## src/rtl/alarm_disp_pkg.sv

```systemverilog
// rtl/alarm_disp_pkg.sv - shared display constants and helpers for the alarm clock display path
package alarm_disp_pkg;

  localparam int DIGITS_DEFAULT   = 4;
  localparam int SCAN_DIV_DEFAULT = 50000;

  function automatic int clog2(input int n);
    int r;
    r = 0;
    for (int v = n - 1; v > 0; v = v >> 1) r++;
    return r;
  endfunction

endpackage

```

## src/rtl/digit_scan_ring_if.sv

```systemverilog
// rtl/digit_scan_ring_if.sv - digit registers in, scanned select/code out
interface digit_scan_ring_if
  import alarm_disp_pkg::*;
#(
  parameter int NUM_DIGITS = DIGITS_DEFAULT,
  parameter int DATA_W     = 4
);

  localparam int IDX_W = (clog2(NUM_DIGITS) < 1) ? 1 : clog2(NUM_DIGITS);

  logic                         enable;
  logic [NUM_DIGITS*DATA_W-1:0] digits_in;
  logic [NUM_DIGITS-1:0]        blank_mask;
  logic [NUM_DIGITS-1:0]        selector;
  logic [IDX_W-1:0]             digit_idx;
  logic [DATA_W-1:0]            digit_data;
  logic                         frame_tick;

  modport master (
    output enable, digits_in, blank_mask,
    input  selector, digit_idx, digit_data, frame_tick
  );

  modport slave (
    input  enable, digits_in, blank_mask,
    output selector, digit_idx, digit_data, frame_tick
  );

endinterface

```

## src/rtl/scan_prescaler.sv

```systemverilog
// rtl/scan_prescaler.sv - divides enabled clk cycles into digit slots
module scan_prescaler
  import alarm_disp_pkg::*;
#(
  parameter int DIV = SCAN_DIV_DEFAULT
) (
  input  logic clk,
  input  logic reset,
  input  logic enable,
  output logic tick
);

  localparam int CNT_W = (DIV > 1) ? clog2(DIV) : 1;
  localparam logic [CNT_W-1:0] LAST_CNT = CNT_W'(DIV - 1);

  logic [CNT_W-1:0] count;

  // tick is combinational so the index advances on the same edge the count wraps
  assign tick = enable && (count == LAST_CNT);

  always_ff @(posedge clk) begin
    if (reset) begin
      count <= '0;
    end else if (tick) begin
      count <= '0;
    end else if (enable) begin
      count <= count + 1'b1;
    end
  end

endmodule

```

## src/rtl/digit_scan_ring.sv

```systemverilog
// rtl/digit_scan_ring.sv - one-hot digit scan with per-digit blanking and frame pulse
module digit_scan_ring
  import alarm_disp_pkg::*;
#(
  parameter int NUM_DIGITS = DIGITS_DEFAULT,
  parameter int DIV        = SCAN_DIV_DEFAULT,
  parameter int DATA_W     = 4,
  parameter int ACTIVE_LOW = 1
) (
  input  logic               clk,
  input  logic               reset,
  digit_scan_ring_if.slave   bus
);

  localparam int IDX_W = (clog2(NUM_DIGITS) < 1) ? 1 : clog2(NUM_DIGITS);
  localparam logic [NUM_DIGITS-1:0] SEL_IDLE =
    (ACTIVE_LOW != 0) ? {NUM_DIGITS{1'b1}} : {NUM_DIGITS{1'b0}};
  localparam logic [IDX_W-1:0] LAST_IDX = IDX_W'(NUM_DIGITS - 1);

  logic                  slot_end;
  logic [IDX_W-1:0]      index;
  logic                  wrap_q;
  logic [NUM_DIGITS-1:0] sel_next;
  logic [DATA_W-1:0]     data_next;
  logic                  blank_cur;

  scan_prescaler #(.DIV(DIV)) u_prescaler (
    .clk    (clk),
    .reset  (reset),
    .enable (bus.enable),
    .tick   (slot_end)
  );

  always_comb begin
    sel_next  = SEL_IDLE;
    data_next = '0;
    blank_cur = 1'b0;
    for (int i = 0; i < NUM_DIGITS; i++) begin
      if (index == IDX_W'(i)) begin
        data_next   = bus.digits_in[i*DATA_W +: DATA_W];
        blank_cur   = bus.blank_mask[i];
        sel_next[i] = (ACTIVE_LOW == 0);
      end
    end
    if (blank_cur) sel_next = SEL_IDLE;
  end

  // frame_tick is delayed one extra stage so it lines up with the first digit-0 output cycle
  always_ff @(posedge clk) begin
    if (reset) begin
      index          <= '0;
      wrap_q         <= 1'b0;
      bus.selector   <= SEL_IDLE;
      bus.digit_idx  <= '0;
      bus.digit_data <= '0;
      bus.frame_tick <= 1'b0;
    end else begin
      if (slot_end) index <= (index == LAST_IDX) ? '0 : index + 1'b1;
      wrap_q         <= slot_end && (index == LAST_IDX);
      bus.frame_tick <= wrap_q;
      bus.selector   <= sel_next;
      bus.digit_idx  <= index;
      bus.digit_data <= data_next;
    end
  end

endmodule

```

## src/flat_wrapper.sv

```systemverilog
// flat-port wrapper written by rule: the top's interface ports become plain ports
module digit_scan_ring_flat import alarm_disp_pkg::*;
#(
  parameter int NUM_DIGITS = DIGITS_DEFAULT,
  parameter int DIV        = SCAN_DIV_DEFAULT,
  parameter int DATA_W     = 4,
  parameter int ACTIVE_LOW = 1
)
  (clk, reset, bus_enable, bus_digits_in, bus_blank_mask, bus_selector, bus_digit_idx, bus_digit_data, bus_frame_tick);
  digit_scan_ring_if #(.NUM_DIGITS(NUM_DIGITS), .DATA_W(DATA_W)) bus_i ();
  input  logic clk;
  input  logic reset;
  input wire logic [$bits(bus_i.enable)-1:0] bus_enable;
  input wire logic [$bits(bus_i.digits_in)-1:0] bus_digits_in;
  input wire logic [$bits(bus_i.blank_mask)-1:0] bus_blank_mask;
  output wire logic [$bits(bus_i.selector)-1:0] bus_selector;
  output wire logic [$bits(bus_i.digit_idx)-1:0] bus_digit_idx;
  output wire logic [$bits(bus_i.digit_data)-1:0] bus_digit_data;
  output wire logic [$bits(bus_i.frame_tick)-1:0] bus_frame_tick;
  assign bus_i.enable = bus_enable;
  assign bus_i.digits_in = bus_digits_in;
  assign bus_i.blank_mask = bus_blank_mask;
  assign bus_selector = bus_i.selector;
  assign bus_digit_idx = bus_i.digit_idx;
  assign bus_digit_data = bus_i.digit_data;
  assign bus_frame_tick = bus_i.frame_tick;
  digit_scan_ring #(.NUM_DIGITS(NUM_DIGITS), .DIV(DIV), .DATA_W(DATA_W), .ACTIVE_LOW(ACTIVE_LOW)) u_core (.clk(clk), .reset(reset), .bus(bus_i));
endmodule
```

## config.mk

```make
export PLATFORM = ihp-sg13g2
export DESIGN_NAME = digit_scan_ring_flat
export DESIGN_NICKNAME = d
export VERILOG_FILES = /design/src/rtl/alarm_disp_pkg.sv /design/src/rtl/digit_scan_ring_if.sv /design/src/rtl/scan_prescaler.sv /design/src/rtl/digit_scan_ring.sv /design/src/flat_wrapper.sv
export SDC_FILE = /design/constraint.sdc
export NUM_CORES = 1
export LEC_CHECK = 0
export ABC_AREA = 1
export BUFFER_PORTS_ARGS = -buffer_cell sg13g2_buf_2
export CORE_ASPECT_RATIO = 0.9
export CORE_UTILIZATION = 35
export CTS_BUF_LIST = sg13g2_buf_16
export DETAILED_ROUTE_END_ITERATION = 16
export PLACE_DENSITY = 0.56
export SLEW_MARGIN = 20
export SYNTH_ARGS = -nofsm -noshare
export SYNTH_HDL_FRONTEND = slang
export SYNTH_SLANG_ARGS = --single-unit
```

## constraint.sdc

```tcl
create_clock -name clk -period 2.55 [get_ports clk]
set_input_delay 0.3825 -clock clk [delete_from_list [all_inputs] [get_ports clk]]
set_output_delay 0.3825 -clock clk [all_outputs]
set_load 0.02 [all_outputs]
```

; ---- Word-level counts from Yosys, hierarchy flattened
; Cells that the tools add are included.
[totals]
latch_bits = 0
memories = 0
ff_bits = 30
ramBits = 0
romBits = 0
out_inout_bits = 11
wordCells = 31
[classes]
n_addsub = 2
mul = 0
div_mod_pow = 0
mux = 13
shifts = 0
n_eq_ne = 4
n_reduce_logical = 5
magnitude_cmp = 0
bitwise_logic = 0
[ops]
columns = operator, count
row1 = "16-bit by 1-bit adder with 16-bit output, second input constant", 1
row2 = "16-bit == test, second input constant", 1
row3 = 4-bit 2-to-1 mux, 4
row4 = 1-bit 2-to-1 mux, 8
row5 = "2-bit == test, second input constant", 2
row6 = 2-bit OR reduction, 2
row7 = "2-bit by 1-bit adder with 2-bit output, second input constant", 1
row8 = "2-bit by 1-bit == test with 1-bit output, second input constant", 1
row9 = 1-bit logical AND, 2
row10 = 2-bit logical NOT, 1
row11 = 2-bit 2-to-1 mux, 1

; ---- Logic depth before layout (Yosys ltp)
; Gate-level depths: netlist of run 1.
[depth]
ltp_word = 6
mapped_depth = 8

; ---- Modules after synthesis
; Synthesis of run 1 repeated with hierarchy kept, for this count alone.
[unflattened]
cells_unflattened = 172
hier_area_um2 = 2632.7
[modules_own_cells]
columns = mod, cells_each, n_inst, area_per_inst_um2, seq_area_each_um2
row1 = scan_prescaler, 95, 1, 1433.4, 783.8
row2 = digit_scan_ring, 77, 1, 1199.3, 685.8

; ---- Worst setup path after synthesis of run 1
; OpenSTA, ideal clock, no wires.
[synth_path]
kind = input-to-reg
from = in bus_enable
to = reg u_core.u_prescaler.count[12]
path_stages = 6
path_slack_ns = 1.514
arrival_ns = 0.915
setup_time_ns = 0.122
path_buffers = 0
path_cell_list = nand2_2 nor2b_2 nand3_1 nor3_2 a21oi_1 nor2_1
[synth_between]
elab_chain_cells = 2
[synth_rtl]
columns = element, line
row1 = "start, declared", flat_wrapper.sv:13  ; input wire logic [$bits(bus_i.enable)-1:0] bus_enable;
row2 = 1-bit logical AND, scan_prescaler.sv:19  ; assign tick = enable && (count == LAST_CNT);
row3 = 2-bit OR reduction (no source line), --
row4 = "end signal, assigned", scan_prescaler.sv:27  ; count <= count + 1'b1;
row5 = "end, declared", scan_prescaler.sv:16  ; logic [CNT_W-1:0] count;
; Parallel ways exist; a longest one is shown, timed or not.
; A chain may end at the register's enable or synchronous reset.

; ---- Worst setup path after layout of run 1
[layout_path]
from = in bus_enable
to = reg u_core.u_prescaler.count[1]
; Same word-level chain as after synthesis.

==> results of run 1 <==
## layout by cell type, fill, tap and decap left out, types with 3 or more instances in the layout
master,synthesis,routed
a22oi_1,9,9
nand2_1,29,29
tiehi,1,30
inv_1,17,19
nand2_2,3,3
nor2b_1,7,7
nand3_1,10,10
nor2_2,3,3
a21oi_1,7,7
nand2b_1,4,4
nor3_1,9,9
nand4_1,3,3
dfrbpq_1,30,30
nor2_1,33,33
buf_2,1,33
buf_16,0,9
## area by class of cell
cell class	instances	share of cell area, %
Tie cell	30	5.98
Inverter	19	2.94
Timing Repair Buffer	35	8.62
Clock inverter	2	0.299
Clock buffer	9	11.2
Multi-Input combinational cell	127	30.6
Sequential cell	30	40.4
## worst max-delay path: cells and delay by family
kind	cells	cell delay (ps)
buf+inv	4	340
simple gates	5	500
## per-stage QoR
stage / area [um^2] / setup WS (ps)
2_1_floorplan: 2920 / 1510
3_3_place_gp: 3220 / 1230
3_5_place_dp: 3220 / 1190
4_1_cts: 3640 / 1360
5_1_grt: 3640 / 1270
6_report: 3640 / 1350
## state kept, by name, indices dropped and copies added, names as in the netlist
name / cells
u_core.bus.digit_idx: 2
u_core.bus.digit_data: 4
u_core.wrap_q: 1
u_core.bus.frame_tick: 1
u_core.bus.selector: 4
u_core.u_prescaler.count: 16
u_core.index: 2
## worst paths after layout
| check | end | slack, ps | cells past startpoint |
|---|---|---|---|
| setup / recovery | u_core.u_prescaler.count[1] | 1350 | 9 |
| hold / removal | u_core.bus.frame_tick | 250 | 1 |
| setup reg to reg | u_core.u_prescaler.count[1] | 1400 | 8 |
| hold reg to reg | u_core.bus.frame_tick | 250 | 1 |
## metal layers
metal | share of wire [%] | vias up
Metal5 | 0 | -
Metal4 | 0.25 | 0
Metal3 | 44 | 6
Metal2 | 56 | 503
Metal1 | - | 723
## cells in the mapped netlist (all sizes together)
master and count:
nand4 3, buf 1, nor2 36, nand2b 5
inv 19, nor2b 9, nand3 10, xor2 1
nand2 32, dfrbpq 30, nor4 1, nor3 11
and2 2, a21oi 7, a22oi 9, a221oi 1
tiehi 1
## where the power goes
| group | switching [W] | total (W) | internal (W) |
|---|---|---|---|
| Sequential | 0.00000174 | 0.000639 | 0.000637 |
| Clock | 0.000169 | 0.000682 | 0.000513 |
| Combinational | 0.0000201 | 0.0000355 | 0.0000154 |
| Total | 0.000191 | 0.00136 | 0.00117 |
## logic make-up after synthesis
group                     after synthesis  synth area share, %
AOI/OAI and AO/OA                      17                 6.49
xor gates and xnor gates                1                0.537
buffers and inverters                  20                 4.29
DFF                                    30                 54.3
other                                   1                0.268
and+or+nand+nor                       109                 34.1
==> impl_metrics.yaml, run 1 <==
status:
  outcome: "complete, no violations"
grt:
  busiest_layer: "Metal2"
  use_metal3_pct: 8.37
  grt_first_pass_wirelength_mm: 7.78
  overflow: 0
  grt_antenna_before_repair: 0
  gr-usage-metal2_pct: 11.5
  grt_util_metal4_pct: 0
  grt_pass1_vias: 1339
  grt_usage_pct: 4.88
  grt_max_degree: 9
placed_design:
  place.gp.congestion: 0.436
  port_buffers: 33
  dpl.cell_count: 241
  dp_hpwl_mm: 3.71
power_and_ir_drop:
  peakVddDrop_uv: 2910
  power.leakage_nw: 246
  p_total_w: 0.00136
  p_per_area_nw_per_um2: 373
route:
  wirelength_metal2_mm: 2.64
  drt_iter0_drc: 40
  vias_per_cell: 4.89
  drc_errors: 0
  vias: 1232
  wl_metal3_mm: 2.08
  first_pass_iters: 4
  drtAntennaViolNets: 0
  wl_per_cell_um: 18.8
  wirelength_mm: 4.74
  metal4WireLength_um: 12
finish:
  antennaDiodeCount: 0
  multi_input_area_um2: 1110
  drive_above_1_share_pct: 21.8
  nets: 275
  fin_util_pct: 49.8
  nFillCells: 447
  layout.cells.non_filler: 252
  regArea_um2: 1470
  area_growth_pct: 34.5
floorplan:
  die_x_um: 128
  die_y_um: 118
  pin_count: 34
  nWellTaps: 0
  core.rowCount: 21
  die_area_um2: 15100
  initial_core_util_pct: 37.0
  core_um2: 7320
timing:
  finalCriticalPeriod_ps: 1200
  finClkSkew_ps: 1.08
  fmax_mhz: 837
  fin_hold_ws_ps: 255
  maxSlewHeadroom_pct: 86.7
  rsz0062_at_grt: "false"
  finalMaxSlewViolations: 0
  fanout_violations: 0
  setup_viol: 0
  setup_tns_ps: 0
  fin_crit_sh_pct: 46.9
  hold_violations: 0
  tightest_slew_ps: 335
clocking:
  root_buffer: "buf_16"
  cts_tree: "built"
  cts.path.max_buffers: 2
  htreeDepth: 3
  cts_resized: 0
  clk_pin_slew_worst_paths_ps: 20
  clock_sinks: 30
  cts_hold_buf: 0
  numCtsBuffers: 9
  clkLatencyLatePin_ps: 160
  cts_setup_buffers: 0
yosys:
  synth-seq-cells: 30
  synth.top_cell.area_share_pct: 54.3
  yosysTopAreaCell: "dfrbpq_1"
  synth_cell_types: 23
  yosys-top-cells-area: "dfrbpq_1 54%, nor2_1 8.9%, nand2_1 7.8%"
  synth_area_um2: 2710
  ys_seq_area_share_pct: 54.3
  ys_warn_count: 1
  avgSynthCellArea_um2: 15.2
  syn_inst: 178
worst_setup_path:
  critPathCaptureType: "flip-flop"
  crit_path_max_fanout: 8
  cpPeakStageDelay_ps: 160
  required_ps: 2580
  r2r_start: "u_core.u_prescaler.count[11]"
  crit_chain: "buf_2 -> inv_1 -> nor2_1 -> nand4_1 -> nor2_1 -> nor2_2 -> inv_2 -> buf_1 -> nor3_1"
  crit_path_start_kind: "primary input"
  critPathMostFrequentCell: "nor2_1"
  crit_arrival_ps: 1230
  crit_type: "in2reg"
  critPathSlowestCell: "buf_1"
  startpoint: "bus_enable"
flow_run:
  max_cap_viol_count: 0
worst_hold_path:
  hold_path.class: "reg2reg"
  min_from: "u_core.wrap_q"
Note: power is estimated with default switching activity, not from simulation.
==> run 2: changes to the inputs <==
--- a/config.mk
+++ b/config.mk
@@ -5,7 +5,7 @@
 export SDC_FILE = /design/constraint.sdc
 export NUM_CORES = 1
 export LEC_CHECK = 0
-export ABC_AREA = 1
+export ABC_AREA = 0
 export BUFFER_PORTS_ARGS = -buffer_cell sg13g2_buf_2
 export CORE_ASPECT_RATIO = 0.9
 export CORE_UTILIZATION = 35
==> constraint.sdc (replaced) <==
create_clock -name clk -period 1.13 [get_ports clk]
set_input_delay 0.1695 -clock clk [delete_from_list [all_inputs] [get_ports clk]]
set_output_delay 0.1695 -clock clk [all_outputs]
set_load 0.02 [all_outputs]
==> run 2 against run 1 <==
  * Clock-buffer cell count stayed put
  * Synthesized cell count shrank 26%
  * Die area is 1.4% lower
==> impl_metrics.yaml, run 2 <==
grt:
  grt_pass1_vias: 1224
  grt_usage_pct: 4.85
  grt_antenna_before_repair: 0
  overflow: 0
  grt_max_degree: 9
  grt_first_pass_wirelength_mm: 7.66
yosys:
  synthSimpleGateAreaFrac_pct: 23.6
  syn_inst: 132
  yosys-top-cells-area: "dfrbpq_1 55%, nor3_1 5.8%, mux4_1 5.7%"
  ys_seq_area_share_pct: 55.4
  synthFlopType: "dfrbpq_1"
  synth_compound_area_share_pct: 1.03
  ys_warn_count: 1
  synth_cell_types: 26
  synth.mux.area_fraction_pct: 7.80
  synth.most_common_cell: "dfrbpq_1"
  synth_area_um2: 2650
  synth.top_cell.area_share_pct: 55.4
  synth_comb_area_leader: "simple AND/OR/NAND/NOR gates"
  ys_top_cells_by_count: "30 x dfrbpq_1, 17 x nor3_1, 10 x xnor2_1"
  avgSynthCellArea_um2: 20.1
  yosysTopAreaCell: "dfrbpq_1"
  synth-seq-cells: 30
  synth_xor_area_share_pct: 7.67
floorplan:
  core_um2: 7240
  die_y_um: 118
  nWellTaps: 0
  core.rowCount: 21
  pin_count: 34
  initial_core_util_pct: 36.6
  die_area_um2: 14900
  die_x_um: 127
worst_setup_path:
  r2r_setup_slack_ps: 50
  crit_path_start_kind: "flip-flop"
  crit_type: "reg2reg"
  r2r_end: "u_core.u_prescaler.count[13]"
  critPathSlowestCell: "dfrbpq_1"
  required_ps: 1160
  cpPeakStageDelay_ps: 190
  crit_path_max_fanout: 5
  r2r_cells: 6
  crit_arrival_ps: 1110
  r2r_start: "u_core.u_prescaler.count[6]"
  critPathCaptureType: "flip-flop"
  crit_chain: "nand4_1 -> buf_2 -> nor4_2 -> buf_1 -> a21o_1 -> a221oi_1"
power_and_ir_drop:
  seqPwrFrac_pct: 47.0
  internal-power_w: 0.00264
  p_comb_share_pct: 2.9
  power.leakage_nw: 236
  p_total_w: 0.00308
  pwr-share-clk_pct: 50.1
  p_sw_share_pct: 14.1
  p_switching_w: 0.000433
  peakVddDrop_uv: 6070
  p_per_area_nw_per_um2: 797
route:
  wl_per_cell_um: 21.2
  vias_per_cell: 4.94
  wirelength_metal2_mm: 2.94
  drtAntennaViolNets: 0
  drc_errors: 0
  first_pass_iters: 4
  metal4WireLength_um: 31
  vias: 1160
  wirelength_mm: 4.97
  drt_iter0_drc: 42
  wl_metal3_mm: 2.00
placed_design:
  port_buffers: 33
  place_ws_ps: -44.7
  dp_hpwl_mm: 3.95
  place.gp.congestion: 0.436
  placed_cell_area_um2: 3260
flow_run:
  max_cap_viol_count: 0
finish:
  nets: 258
  largest-register: "u_core.u_prescaler.count"
  drive_above_1_share_pct: 27.2
  fin_util_pct: 53.4
  antennaDiodeCount: 0
  stdcell_area_um2: 3860
  largest_reg_flops: 16
  final_common_cell: "buf_2"
  final_cell_mix: "39 x buf_2, 30 x buf_1, 30 x tiehi"
  area_growth_pct: 45.7
  nFillCells: 395
  top_regs: "u_core.u_prescaler.count: 16 flops, u_core.bus.digit_data: 4 flops, u_core.bus.selector: 4 flops"
clocking:
  numCtsBuffers: 9
  clock_sinks: 30
  root_buffer: "buf_16"
  clkLatencyLatePin_ps: 160
  clk_pin_slew_worst_paths_ps: 20
  cts_tree: "built"
  cts.path.max_buffers: 2
  htreeDepth: 3
timing:
  maxSlewHeadroom_pct: 92.8
  finalMaxSlewViolations: 0
  fanout_violations: 0
  setup_viol: 0
  tightest_slew_ps: 181
  setup_slack_ps: 48.4
  finClkSkew_ps: 2.64
  hold_violations: 0
  fin_hold_ws_ps: 181
  fmax_mhz: 925
  fin_crit_sh_pct: 95.7
  finalCriticalPeriod_ps: 1080
  rsz0062_at_grt: "true"
worst_hold_path:
  min_from: "bus_blank_mask[0]"
  hold_path_depth: 2
  hold_path.class: "in2reg"
  holdPathEnd: "u_core.bus.selector[0]"
status:
  outcome: "complete, no violations"
run 2: cell types whose count changed after synthesis, moves of 5 or more:
cell / change
xnor2_1: +10
inv_1: -11
buf_1: +5
nor2_1: -24
nand2_1: -23
nor3_1: +8
a21oi_1: -7
a22oi_1: -9
run 2: area by class of cell:
class / instances / area [um^2] / area share, %
clock buffers: 9 / 408 / 10.6
clock inverters: 2 / 10.9 / 0.282
inverters: 6 / 32.7 / 0.845
multi-input cells: 87 / 1100 / 28.6
flip-flops and latches: 30 / 1480 / 38.3
tie cells: 30 / 218 / 5.64
repair buffers: 71 / 610 / 15.8
run 2: kinds of logic (layout without fill, tap and decap cells):
| family | after synthesis | after routing |
|---|---|---|
| buffers and inverters | 14 | 88 |
| AND/OR/NAND/NOR | 64 | 64 |
| AO/OA/AOI/OAI | 2 | 2 |
| multiplexers | 7 | 7 |
| flip-flops | 30 | 30 |
| other | 1 | 30 |
| XOR/XNOR | 14 | 14 |
run 2: power by group through the flow:
stage                     Sequential (W)  Combinational, W  Clock [W]
after floorplan                  0.00146         0.0000364          0
after global placement           0.00145         0.0000847          0
after detailed placement         0.00145         0.0000876          0
after CTS                        0.00144         0.0000878    0.00156
after global routing             0.00145         0.0000994    0.00160
final                            0.00145         0.0000899    0.00154
run 2: through the flow:
stage,TNS [ps],cells
5_1_grt,-167,235
4_1_cts,0,221
6_report,0,235
3_5_place_dp,-44.7,210
3_3_place_gp,0,210
2_1_floorplan,0,161
run 2: critical path, delay by kind of cell (launching register included):
family	cells	cell delay [ps]
AOI/OAI and AO/OA	2	160
buffers and inverters	2	250
DFF	1	190
and+or+nand+nor	2	350
run 2: layer usage:
| layer | global-route usage, % | up-vias | share of wire, % |
|---|---|---|---|
| Metal4 | 0 | 0 | 0.62 |
| Metal3 | 7.49 | 5 | 40 |
| Metal2 | 12.5 | 489 | 59 |
| Metal1 | - | 666 | - |
| Metal5 | 0 | - | 0 |
run 2: worst max path at each step:
stage                           startpoint                            to  slack [ps]
5_1_grt        u_core.u_prescaler.count[6]  u_core.u_prescaler.count[15]         -60
4_1_cts        u_core.u_prescaler.count[4]  u_core.u_prescaler.count[13]           4
3_5_place_dp                    bus_enable  u_core.u_prescaler.count[15]         -40
3_3_place_gp                    bus_enable               u_core.index[0]          20
6_report       u_core.u_prescaler.count[6]  u_core.u_prescaler.count[13]          50
2_1_floorplan  u_core.u_prescaler.count[0]  u_core.u_prescaler.count[15]          10
run 2: what timing repair did:
item | 4_1_cts | 5_1_grt
pin swaps | 2 | 10
setup endpoints to repair | 1 | 11
gates cloned | 0 | 0
setup buffers | 0 | 14
endpoints found under the hold margin | 0 | 0
hold buffers | 0 | 0
resized for setup | 2 | 13
==> run 3: changes to the inputs <==
--- a/config.mk
+++ b/config.mk
@@ -15,4 +15,5 @@
 export SLEW_MARGIN = 20
 export SYNTH_ARGS = -nofsm -noshare
 export SYNTH_HDL_FRONTEND = slang
+export SYNTH_HIERARCHICAL = 1
 export SYNTH_SLANG_ARGS = --single-unit
==> constraint.sdc (replaced) <==
create_clock -name clk -period 1.4 [get_ports clk]
set_input_delay 0.21 -clock clk [delete_from_list [all_inputs] [get_ports clk]]
set_output_delay 0.21 -clock clk [all_outputs]
set_load 0.02 [all_outputs]
==> run 3 against run 2 <==
  * Critical path depth unchanged
  * Global-route usage down 0.62 points
  * Sequential power down 19%
  * Register-to-register slack better by 170 ps
  * Die area up 0.59%
  * Flip-flop and latch count unchanged
  * Maximum frequency down 8.5%
  * Via count down 12%
  * Clock-buffer cell count unchanged
==> impl_metrics.yaml, run 3 <==
yosys:
  synth_area_um2: 2670
  synth.most_common_cell: "dfrbpq_1"
  avgSynthCellArea_um2: 20.4
  ys_warn_count: 5
  yosys-top-cells-area: "dfrbpq_1 55%, xnor2_1 6.0%, mux4_1 5.7%"
  synth.top_cell.area_share_pct: 55.0
  synth_cell_types: 27
  ys_top_cells_by_count: "30 x dfrbpq_1, 21 x nor2_1, 11 x xnor2_1"
  synthFlopType: "dfrbpq_1"
  yosysTopAreaCell: "dfrbpq_1"
  synth-seq-cells: 30
  ys_seq_area_share_pct: 55.0
  syn_inst: 131
clocking:
  root_buffer: "buf_16"
  cts_tree: "built"
  cts.path.max_buffers: 2
  numCtsBuffers: 9
  clkLatencyLatePin_ps: 160
  htreeDepth: 3
  cts_hold_buf: 0
  clock_sinks: 30
  cts_resized: 0
  cts_setup_buffers: 0
  clk_pin_slew_worst_paths_ps: 20
power_and_ir_drop:
  power.leakage_nw: 257
  p_per_area_nw_per_um2: 711
  peakVddDrop_uv: 3480
worst_setup_path:
  cpPeakStageDelay_ps: 240
  critPathMostFrequentCell: "nand2_1"
  crit_type: "reg2reg"
  r2r_setup_slack_ps: 220
  startpoint: "u_core/u_prescaler/count[0]"
  critPathSlowestCell: "nor3_1"
  crit_family: "simple AND/OR/NAND/NOR gates"
  crit_chain: "and4_2 -> nand2_1 -> nor3_1 -> nand2_1 -> xor2_1 -> nor2_1"
  crit_path_end: "u_core/index[1]"
  r2r_start: "u_core/u_prescaler/count[0]"
  crit_buf_inv: 0
  r2r_cells: 6
  crit_path_max_fanout: 5
  cp_num_cells: 6
  crit_arrival_ps: 1220
  critPathCaptureType: "flip-flop"
  r2r_end: "u_core/index[1]"
  required_ps: 1440
  crit_path_start_kind: "flip-flop"
route:
  wirelength_mm: 4.09
  vias: 1019
  wl_per_cell_um: 20.1
  first_pass_iters: 4
  drtAntennaViolNets: 0
  metal4WireLength_um: 24
  wirelength_metal2_mm: 2.43
  wl_metal3_mm: 1.64
  drt_iter0_drc: 27
  drc_errors: 0
  vias_per_cell: 5.00
placed_design:
  dp_hpwl_mm: 3.20
  placed_cell_area_um2: 3070
  dpl.cell_count: 193
  place.gp.congestion: 0.436
  port_buffers: 33
finish:
  drive_above_1_share_pct: 22.1
  stdcell_area_um2: 3490
  nets: 227
  nFillCells: 426
  final_common_cell: "buf_2"
  layout.cells.non_filler: 204
  final_cell_mix: "33 x buf_2, 30 x dfrbpq_1, 30 x tiehi"
  largest-register: "u_core/u_prescaler/count"
  fin_util_pct: 48.0
  top_regs: "u_core/u_prescaler/count: 16 flops, u_core/bus.digit_data: 4 flops, u_core/bus.selector: 4 flops"
  area_growth_pct: 30.6
  antennaDiodeCount: 0
  largest_reg_flops: 16
grt:
  grt_antenna_before_repair: 0
  grt_first_pass_wirelength_mm: 6.80
  grt_pass1_vias: 1084
  overflow: 0
  grt_usage_pct: 4.23
  grt_max_degree: 9
flow_run:
  max_cap_viol_count: 0
timing:
  tightest_slew_ps: 245
  fmax_mhz: 846
  fin_crit_sh_pct: 84.4
  finalCriticalPeriod_ps: 1180
  setup_viol: 0
  fanout_violations: 0
  hold_violations: 0
  fin_hold_ws_ps: 219
  rsz0062_at_grt: "false"
  maxSlewHeadroom_pct: 90.2
  finClkSkew_ps: 3.16
  finalMaxSlewViolations: 0
  setup_tns_ps: 0
worst_hold_path:
  hold_path.class: "in2reg"
floorplan:
  core.rowCount: 21
  core_um2: 7280
  die_y_um: 118
  pin_count: 34
  die_x_um: 127
  nWellTaps: 0
  initial_core_util_pct: 36.7
  die_area_um2: 15000
status:
  outcome: "complete, no violations"
run 3: metrics by stage:
stage          power (W)  worst slack (ps)
2_1_floorplan    0.00121               364
5_1_grt          0.00255               103
3_3_place_gp     0.00124               248
3_5_place_dp     0.00124               201
6_report         0.00248               218
4_1_cts          0.00250               213
run 3: area by class of cell:
cell class	count	area, um^2	share of cell area [%]
Clock inverter	2	10.9	0.312
Tie cell	30	218	6.24
Inverter	3	16.3	0.468
Clock buffer	9	408	11.7
Sequential cell	30	1470	42.1
Timing Repair Buffer	41	357	10.2
Multi-Input combinational cell	89	1010	29.0
run 3: cell families after synthesis:
group                     count (synthesis)  share of synthesized area [%]
DFF                                      30                           55.0
buffers and inverters                    10                           6.65
other                                     2                          0.543
muxes                                     4                           5.70
xor gates and xnor gates                 17                           9.23
AOI/OAI and AO/OA                         3                           1.02
and+or+nand+nor                          65                           21.9
run 3: worst min-delay path, delay by kind of cell:
kind          cells  cell delay, ps
simple gates      2              60
buf+inv           1              50
run 3: layer usage:
layer | GRT usage (%) | share of wire [%] | up-vias
Metal5 | 0 | 0 | -
Metal3 | 6.08 | 40 | 4
Metal1 | - | - | 584
Metal4 | 0 | 0.59 | 0
Metal2 | 11.5 | 59 | 431
run 3: where the power goes:
| part | total [W] | internal [W] | switching (W) |
|---|---|---|---|
| sequential | 0.00117 | 0.00116 | 0.00000507 |
| clock | 0.00125 | 0.000935 | 0.000315 |
| combinational | 0.0000648 | 0.0000331 | 0.0000317 |
run 3: worst min path at each step:
stage	startpoint	to	cells past startpoint
finish	bus_blank_mask[1]	u_core/bus.selector[1]	3
global route	bus_blank_mask[1]	u_core/bus.selector[1]	3
CTS	bus_blank_mask[1]	u_core/bus.selector[1]	3
detailed placement	u_core/wrap_q	u_core/bus.frame_tick	1
global placement	u_core/wrap_q	u_core/bus.frame_tick	1
floorplan	u_core/wrap_q	u_core/bus.frame_tick	1
